**config.mk**
```make
export PLATFORM = asap7
export DESIGN_NAME = sync_fifo_flags
export DESIGN_NICKNAME = d
export VERILOG_FILES = /design/src/rtl/sync_fifo_pkg.sv /design/src/rtl/fifo_ram.sv /design/src/rtl/sync_fifo_flags.sv
export SDC_FILE = /design/constraint.sdc
export NUM_CORES = 1
export LEC_CHECK = 0
export ABC_AREA = 1
export BUFFER_PORTS_ARGS = -buffer_cell BUFx2_ASAP7_75t_R
export CAP_MARGIN = 10
export CORE_MARGIN = 0.75
export CORE_UTILIZATION = 35
export CORNER = TC
export CTS_CLUSTER_DIAMETER = 50
export CTS_CLUSTER_SIZE = 8
export DETAILED_ROUTE_END_ITERATION = 8
export PLACE_DENSITY_LB_ADDON = 0.15
export REMOVE_ABC_BUFFERS = 1
export SLEW_MARGIN = 20
export SYNTH_ARGS = -nofsm -noshare
export SYNTH_HDL_FRONTEND = slang
export SYNTH_HIERARCHICAL = 1
export SYNTH_MINIMUM_KEEP_SIZE = 0
export SYNTH_SLANG_ARGS = --single-unit
```
**constraint.sdc**
```tcl
# times in ps, capacitances in fF
create_clock -name i_clk -period 520 [get_ports i_clk]
set_input_delay 78 -clock i_clk [delete_from_list [all_inputs] [get_ports i_clk]]
set_output_delay 78 -clock i_clk [all_outputs]
set_load 0.5 [all_outputs]
```
**src/rtl/sync_fifo_pkg.sv**
```systemverilog
// Shared definitions for the single-clock FIFO: read-mode encodings,
// depth derivation and a parameter sanity check used at elaboration.
package sync_fifo_pkg;

  localparam int FIFO_MODE_STD  = 0;
  localparam int FIFO_MODE_FWFT = 1;

  // Number of words held by a FIFO with the given address width.
  function automatic int fifo_depth(input int addr_width);
    return 1 << addr_width;
  endfunction

  // True when the parameter set describes a buildable FIFO.
  function automatic bit fifo_params_ok(input int data_width, input int addr_width,
                                        input int fwft, input int af_level,
                                        input int ae_level);
    int depth;
    depth = 1 << addr_width;
    return (data_width >= 1) &&
           (addr_width >= 1) && (addr_width <= 12) &&
           ((fwft == FIFO_MODE_STD) || (fwft == FIFO_MODE_FWFT)) &&
           (af_level >= 1) && (af_level <= depth) &&
           (ae_level >= 0) && (ae_level <= depth - 1);
  endfunction

endpackage

```
**src/rtl/fifo_ram.sv**
```systemverilog
// Simple dual-port storage: one registered write port, one asynchronous
// read port. Contents are deliberately left unreset.
module fifo_ram #(
  parameter int DATAWIDTH  = 8,
  parameter int ADDR_WIDTH = 3
) (
  input  logic                  i_clk,
  input  logic                  i_we,
  input  logic [ADDR_WIDTH-1:0] i_waddr,
  input  logic [DATAWIDTH-1:0]  i_wdata,
  input  logic [ADDR_WIDTH-1:0] i_raddr,
  output logic [DATAWIDTH-1:0]  o_rdata
);

  logic [DATAWIDTH-1:0] r_mem [0:(1 << ADDR_WIDTH)-1];

  // Write port: store the word on an accepted write.
  always_ff @(posedge i_clk) begin
    if (i_we) begin
      r_mem[i_waddr] <= i_wdata;
    end
  end

  assign o_rdata = r_mem[i_raddr];

endmodule

```
**src/rtl/sync_fifo_flags.sv**
```systemverilog
// Single-clock FIFO with exact fill count, programmable almost-full/empty
// thresholds, standard or first-word-fall-through read, and sticky
// overflow/underflow error flags.
module sync_fifo_flags
  import sync_fifo_pkg::*;
#(
  parameter int DATAWIDTH  = 8,
  parameter int ADDR_WIDTH = 3,
  parameter int FWFT       = FIFO_MODE_STD,
  parameter int AF_LEVEL   = fifo_depth(ADDR_WIDTH) - 1,
  parameter int AE_LEVEL   = 1
) (
  input  logic                  i_clk,
  input  logic                  i_rst,
  input  logic [DATAWIDTH-1:0]  i_wdata,
  input  logic                  i_winc,
  input  logic                  i_rinc,
  input  logic                  i_clr_err,
  output logic [DATAWIDTH-1:0]  o_rdata,
  output logic                  o_rvalid,
  output logic                  o_wfull,
  output logic                  o_rempty,
  output logic                  o_almost_full,
  output logic                  o_almost_empty,
  output logic [ADDR_WIDTH:0]   o_count,
  output logic                  o_overflow,
  output logic                  o_underflow
);

  localparam int DEPTH = fifo_depth(ADDR_WIDTH);
  localparam logic [ADDR_WIDTH:0] LP_DEPTH = (ADDR_WIDTH+1)'(DEPTH);
  localparam logic [ADDR_WIDTH:0] LP_AF    = (ADDR_WIDTH+1)'(AF_LEVEL);
  localparam logic [ADDR_WIDTH:0] LP_AE    = (ADDR_WIDTH+1)'(AE_LEVEL);

  if (!fifo_params_ok(DATAWIDTH, ADDR_WIDTH, FWFT, AF_LEVEL, AE_LEVEL)) begin : g_bad_params
    $error("sync_fifo_flags: illegal parameter combination");
  end

  logic [ADDR_WIDTH:0]  r_wptr, r_rptr, r_count;
  logic [ADDR_WIDTH:0]  w_wptr_next, w_rptr_next, w_count_next;
  logic                 r_empty, r_full, r_af, r_ae, r_ovf, r_udf;
  logic                 w_rd_acc, w_wr_acc;
  logic [DATAWIDTH-1:0] w_ram_rdata;

  // A full FIFO still takes a write when a read frees a slot in the same cycle.
  assign w_rd_acc = i_rinc & ~r_empty;
  assign w_wr_acc = i_winc & (~r_full | w_rd_acc);

  assign w_wptr_next  = r_wptr + {{ADDR_WIDTH{1'b0}}, w_wr_acc};
  assign w_rptr_next  = r_rptr + {{ADDR_WIDTH{1'b0}}, w_rd_acc};
  // Pointers run modulo 2*DEPTH, so their difference is the exact fill level
  // (identical to count + wr_acc - rd_acc).
  assign w_count_next = w_wptr_next - w_rptr_next;

  fifo_ram #(
    .DATAWIDTH (DATAWIDTH),
    .ADDR_WIDTH(ADDR_WIDTH)
  ) u_ram (
    .i_clk  (i_clk),
    .i_we   (w_wr_acc),
    .i_waddr(r_wptr[ADDR_WIDTH-1:0]),
    .i_wdata(i_wdata),
    .i_raddr(r_rptr[ADDR_WIDTH-1:0]),
    .o_rdata(w_ram_rdata)
  );

  // Pointers, count and status flags, all registered from the next count.
  always_ff @(posedge i_clk) begin
    if (i_rst) begin
      r_wptr  <= '0;
      r_rptr  <= '0;
      r_count <= '0;
      r_empty <= 1'b1;
      r_full  <= 1'b0;
      r_af    <= (LP_AF == '0);
      r_ae    <= 1'b1;
    end else begin
      r_wptr  <= w_wptr_next;
      r_rptr  <= w_rptr_next;
      r_count <= w_count_next;
      r_empty <= (w_count_next == '0);
      r_full  <= (w_count_next == LP_DEPTH);
      r_af    <= (w_count_next >= LP_AF);
      r_ae    <= (w_count_next <= LP_AE);
    end
  end

  // Sticky error flags; a new error in the clearing cycle keeps the flag set.
  always_ff @(posedge i_clk) begin
    if (i_rst) begin
      r_ovf <= 1'b0;
      r_udf <= 1'b0;
    end else begin
      r_ovf <= (i_winc & ~w_wr_acc) | (r_ovf & ~i_clr_err);
      r_udf <= (i_rinc & ~w_rd_acc) | (r_udf & ~i_clr_err);
    end
  end

  if (FWFT == FIFO_MODE_FWFT) begin : g_fwft
    // Head word is presented directly; masked to zero while empty.
    assign o_rdata  = r_empty ? '0 : w_ram_rdata;
    assign o_rvalid = ~r_empty;
  end else begin : g_std
    logic [DATAWIDTH-1:0] r_rdata;
    logic                 r_rvalid;

    // Output register: captures the head word on each accepted read.
    always_ff @(posedge i_clk) begin
      if (i_rst) begin
        r_rdata  <= '0;
        r_rvalid <= 1'b0;
      end else begin
        r_rvalid <= w_rd_acc;
        if (w_rd_acc) begin
          r_rdata <= w_ram_rdata;
        end
      end
    end

    assign o_rdata  = r_rdata;
    assign o_rvalid = r_rvalid;
  end

  assign o_count        = r_count;
  assign o_rempty       = r_empty;
  assign o_wfull        = r_full;
  assign o_almost_full  = r_af;
  assign o_almost_empty = r_ae;
  assign o_overflow     = r_ovf;
  assign o_underflow    = r_udf;

endmodule

```
# [Word level (Yosys, flattened, before mapping)]
# Memories as Yosys holds them, arrays and structs flattened. A register that Yosys moved wholly into a read port is not among the register bits.
# Cells that the tools add are included.
[word_totals] out_inout_bits=19 ff_bits=19 mem_count=1 ramBits=64 in_bits=13
[mem_list] memory="u_ram.r_mem" words=8 width=8 read_ports=1 rd_ports_with_merged_regs=1 write_ports=1 line="fifo_ram.sv:15" text="logic [DATAWIDTH-1:0] r_mem [0:(1 << ADDR_WIDTH)-1];"
[op_classes] add_sub_neg=3 magnitude_cmp=2 muxes=2 reduce_logical=1 n_eq_ne=1 bitwise=14
[op_table] op="adder 4 x 1 -> 4 bit" count=2
[op_table] op="bitwise AND 1 bit" count=6
[op_table] op="inverter 1 bit" count=5
[op_table] op="equality test 4 bit (second input constant)" count=1
[op_table] op=">= comparator 4 x 3 -> 1 bit (second input constant)" count=1
[op_table] op="<= comparator 4 x 1 -> 1 bit (second input constant)" count=1
[op_table] op="zero test 4 bit" count=1
[op_table] op="subtractor 4 bit" count=1
[op_table] op="OR 1 bit" count=3
[op_table] op="two-way mux 1 bit" count=2

# [Depth between registers and ports, before layout]
[depth] depth_word=7 depth_mapped=13

# [Cells and area by module]
# Netlist, hierarchy kept.
[by_module_without_submodules] module="fifo_ram" area_per_inst_um2=48.304 instances=1 cells_per_inst=390
[by_module_without_submodules] module="sync_fifo_flags" area_per_inst_um2=18.764 instances=1 cells_per_inst=146

# [Worst setup path after synthesis]
# Ideal clock, no wire load.
[synth_path] kind="in2reg" from="input i_rinc" to="register r_empty (netlist: o_rempty)" setup_slack_ps=128.7 cell_stages=12 path_buffers=0 setup_ps=21.0 t_arrival_ps=370.3 cell_sequence="AOI21x1 -> NOR3x1 -> XOR2x2 -> INVx1 -> FAx1 -> INVx1 -> FAx1 -> INVx1 -> AOI21x1 -> NOR2x1 -> XOR2x2 -> OAI21x1"
[synth_via] elab_chain_cells=6 word_cells_on_any_way=7
[synth_rtl] element="start, declared" line="sync_fifo_flags.sv:17" text="input logic i_rinc,"
[synth_rtl] element="bitwise AND 1 bit *" line="sync_fifo_flags.sv:46" text="assign w_rd_acc = i_rinc & ~r_empty;"
[synth_rtl] element="OR 1 bit" line="sync_fifo_flags.sv:47" text="assign w_wr_acc = i_winc & (~r_full | w_rd_acc);"
[synth_rtl] element="bitwise AND 1 bit" line="sync_fifo_flags.sv:47"
[synth_rtl] element="adder 4 x 1 -> 4 bit" line="sync_fifo_flags.sv:49" text="assign w_wptr_next = r_wptr + {{ADDR_WIDTH{1'b0}}, w_wr_acc};"
[synth_rtl] element="subtractor 4 bit *" line="sync_fifo_flags.sv:53" text="assign w_count_next = w_wptr_next - w_rptr_next;"
[synth_rtl] element="zero test 4 bit *" line="sync_fifo_flags.sv:81" text="r_empty <= (w_count_next == '0);"
[synth_rtl] element="end signal, assigned" line="sync_fifo_flags.sv:81"
[synth_rtl] element="end, declared" line="sync_fifo_flags.sv:41" text="logic r_empty, r_full, r_af, r_ae, r_ovf, r_udf;"
# Mark *: on every way between the ends. The rest lies on a longest branch, timed or not.
# A chain may end at the register's enable or synchronous reset.

# [Worst setup path in the final report]
[layout_path] from="register r_empty (netlist: o_rempty)" to="register r_count[3] (netlist: o_count[3])"
[layout_via] elab_chain_cells=6 word_cells_on_any_way=7
[layout_rtl] element="inverter 1 bit *" line="sync_fifo_flags.sv:46"
[layout_rtl] element="bitwise AND 1 bit *" line="sync_fifo_flags.sv:46"
[layout_rtl] element="OR 1 bit" line="sync_fifo_flags.sv:47"
[layout_rtl] element="bitwise AND 1 bit" line="sync_fifo_flags.sv:47"
[layout_rtl] element="adder 4 x 1 -> 4 bit" line="sync_fifo_flags.sv:49"
[layout_rtl] element="subtractor 4 bit *" line="sync_fifo_flags.sv:53"
[layout_rtl] element="end signal, assigned" line="sync_fifo_flags.sv:80" text="r_count <= w_count_next;"
[layout_rtl] element="end, declared" line="sync_fifo_flags.sv:39" text="logic [ADDR_WIDTH:0] r_wptr, r_rptr, r_count;"
# Marked as above.

==> results_dict.tcl <==
set metrics [dict create \
    status "finished clean" \
    rr_worst_depth 13 \
    routedWlPerCell_um 1.724 \
    r2r_start "o_rempty" \
    synth_cell_type_count 27 \
    fin_crit_sh_pct 78.42 \
    drtAntennaViolNets 0 \
    coreArea_um2 190.4 \
    fin_area_um2 72.17 \
    drtIter0Drc 46 \
    ir_drop_mv 1.881 \
    post_drt_via_cell_ratio 5.878 \
    route.vias.total 3891 \
    drv_cap 0 \
    die_w_um 15.34 \
    end_kind "flop" \
    relSlewSlack_pct 29.35 \
    yosys.area_share.simple_pct 26.41 \
    layout_setup_ws_ps 112.2 \
    cts_tree "built" \
    cp_max_fo 3 \
    clock_latency_ps 66 \
    p_per_area_nw_per_um2 10150 \
    drc_errors 0 \
    slew_violations 0 \
    worst-path-stages 13 \
    crit_required_ps 572 \
    p_leak_nw 63.11 \
    fin_setup_tns_ps 0 \
    timing.reg2reg.setup_slack_ps 112 \
    rsz0062_at_grt "false" \
    postSynthCellCount 536 \
    critPathLaunch "o_rempty" \
    numPortBuffers 31 \
    m2_usage_pct 14.96 \
    r2r-end "o_count[3]" \
    grt-busiest-layer "M2" \
    tightest_slew_ps 226.1 \
    syn_area_um2 67.07 \
    critical_path_buf_inv_count 4 \
    final_layout_size_suffix_gt1_share_pct 31.07 \
    cts_buffer_depth 2 \
    hold_buffers 0 \
    setup_viol 0 \
    synth_comb_area_leader "simple AND/OR/NAND/NOR gates" \
    cts_resized 0 \
    yosysWarnings 33 \
    first_pass_iters 3 \
    ys_seq_area_share_pct 39.57 \
    period_needed_ps 407.8 \
    cp_top_family "buffers and inverters" \
    critPathMaxStageDelay_ps 70 \
    gp_congestion 0.5342 \
    hpwlAfterDp_um 765.6 \
    grt_use_m4_pct 1.437 \
    clkTransAtPathRegs_ps 28 \
    area_delta_synth_final_pct 7.609 \
    ys_ff_latch 91 \
    nNetsFinal 571 \
    io_pins 32 \
    grt_usage_pct 6.423 \
    start_kind "flop" \
    arrival_ps 460 \
    clock_skew_ps 4.627 \
    htreeDepth 3 \
    crit_type "reg -> reg" \
    postCtsSetupBuffers 0 \
    hold_path.class "in -> reg" \
    place_ws_ps 77.66 \
    synth-adder-area-share_pct 0.6087 \
    seqCellArea_um2 26.54 \
    grt_pass1_vias 3816 \
    overflow 0 \
    cp_common_cell "INVx1" \
    grt_max_degree 34 \
    multi_input_area_um2 34.53 \
    clock.fmax_mhz 2452 \
    cts.sinks 91 \
    hold_violations 0 \
    root_buffer "BUFx4" \
    slowest_stage "DFFHQNx1" \
    cts_made_buffers 9 \
    synth.avg_cell_area_um2 0.1251 \
    fillCellCount 942 \
    postPlaceCellArea_um2 70.14 \
    path_cells "AOI21x1 -> NOR3x1 -> XOR2x2 -> INVx1 -> FAx1 -> INVx1 -> FAx1 -> INVx1 -> AOI21x1 -> NOR2x1 -> NOR2x1 -> OAI21x1 -> INVx1" \
    synth-compound-area-share_pct 22.30 \
    diodes 0 \
    core.rowCount 51 \
    die_area_um2 235.4 \
    m3_usage_pct 12.69 \
    grt_pass1_wl_mm 1.850 \
    synth-xor-area-share_pct 2.152 \
    endpoint "o_count[3]" \
    start_util_pct 35.23 \
    wirelength_mm 1.141 \
    dieHeight_um 15.34 \
]
==> synth_stat cells <==
| master | n | area, um2 |
|---|---|---|
| AO21x1 | 28 | 2.449 |
| BUFx6f | 6 | 0.8748 |
| BUFx3 | 8 | 0.6998 |
| OR2x2 | 16 | 1.400 |
| BUFx2 | 7 | 0.5103 |
| NAND3x1 | 4 | 0.6415 |
| AOI21x1 | 22 | 2.566 |
| OR4x1 | 1 | 0.1021 |
| AND3x1 | 2 | 0.1750 |
| DFFHQNx1 | 91 | 26.54 |
| AND2x2 | 24 | 2.100 |
| OA21x2 | 49 | 5.001 |
| NAND2x1 | 60 | 5.249 |
| FAx1 | 2 | 0.4082 |
| INVx1 | 75 | 3.281 |
| NOR2x2 | 5 | 0.7290 |
| NOR3x1 | 2 | 0.3208 |
| NOR2x1 | 63 | 5.511 |
| BUFx4f | 2 | 0.2333 |
| AND2x6 | 1 | 0.1750 |
| XOR2x2 | 7 | 1.123 |
| INVx2 | 7 | 0.4082 |
| AO21x2 | 6 | 0.6124 |
| NAND2x2 | 9 | 1.312 |
| AO22x1 | 1 | 0.1312 |
| OAI21x1 | 36 | 4.199 |
| XNOR2x2 | 2 | 0.3208 |
==> final cells by class <==
cell class	count	area share (%)
multi-input combinational	340	47.84
sequential	91	36.77
inverter	82	5.131
tap	102	4.121
timing repair buffer	32	3.333
clock buffer	13	2.606
clock inverter	2	0.2020
==> cell families (layout without fill, tap and decap cells) <==
group / Yosys count / in the layout
and+or+nand+nor: 187 / 187
AOI/OAI and AO/OA: 142 / 142
adders and majority gates: 2 / 2
buffers and inverters: 105 / 129
xor gates and xnor gates: 9 / 9
DFF: 91 / 91
==> metrics by stage <==
step	cells	total power [W]	util [%]	hold slack (ps)
6_report	662	0.0007325	37.91	37.65
5_1_grt	662	0.0007608	37.91	33.22
4_1_cts	662	0.0007387	37.91	35.25
3_5_place_dp	647	0.0006026	36.85	64.80
3_3_place_gp	647	0.0006013	36.85	65.02
2_1_floorplan	513	0.0005688	-	63.64
==> registers in the layout, summed over array words and instances (netlist names) <==
name	cells
u_ram/r_mem	64
o_rdata	8
o_count	4
r_rptr	4
r_wptr	4
o_almost_empty	1
o_almost_full	1
o_overflow	1
o_rempty	1
o_rvalid	1
o_underflow	1
o_wfull	1
==> worst min-delay path by stage <==
| stage | from | endpoint | slack, ps | cells after the start |
|---|---|---|---|---|
| final | i_wdata[3] | u_ram/r_mem[5][3] | 38 | 2 |
| after global routing | i_wdata[3] | u_ram/r_mem[5][3] | 33 | 2 |
| after CTS | i_wdata[3] | u_ram/r_mem[5][3] | 35 | 2 |
| after detailed placement | u_ram/r_mem[6][0] | u_ram/r_mem[6][0] | 65 | 2 |
| after global placement | u_ram/r_mem[6][0] | u_ram/r_mem[6][0] | 65 | 2 |
| after floorplan | u_ram/r_mem[1][0] | u_ram/r_mem[1][0] | 64 | 2 |
==> power breakdown <==
part	switching, W	internal [W]	total, W	leakage, nW
sequential	0.0000245	0.000302	0.000327	20.2
clock	0.0000705	0.0000714	0.000142	2.69
combinational	0.000136	0.000127	0.000264	40.2
==> layer usage <==
metal,routed length (um),vias up
M7,0,-
M6,0,0
M3,546,86
M4,47,27
M5,28,0
M1,-,1694
M2,519,2084
==> worst reg2reg max path: stages, from the launching register on <==
cell      delay, ps
DFFHQNx1         70
AOI21x1          33
NOR3x1           30
XOR2x2           44
INVx1            15
FAx1             24
INVx1            17
FAx1             42
INVx1            29
AOI21x1          21
NOR2x1           20
NOR2x1           15
OAI21x1          18
INVx1            16
==> placed cells by master (no fill, tap or decap) <==
cell      Yosys  layout
INVx2         7       8
NAND2x2       9       9
BUFx2         7      31
OR2x2        16      16
OA21x2       49      49
AO22x1        1       1
OR4x1         1       1
OAI21x1      36      36
BUFx24        0       1
NAND2x1      60      60
INVx1        75      74
NOR2x2        5       5
BUFx6f        6       1
NOR2x1       63      63
AOI21x1      22      22
AO21x1       28      28
INVx3         0       2
BUFx4         0       9
DFFHQNx1     91      91
BUFx10        0       2
NAND3x1       4       4
FAx1          2       2
XOR2x2        7       7
BUFx4f        2       1
XNOR2x2       2       2
NOR3x1        2       2
AND2x2       24      24
AO21x2        6       6
AND3x1        2       2
AND2x6        1       1
Note: power is estimated with default switching activity, not from simulation.
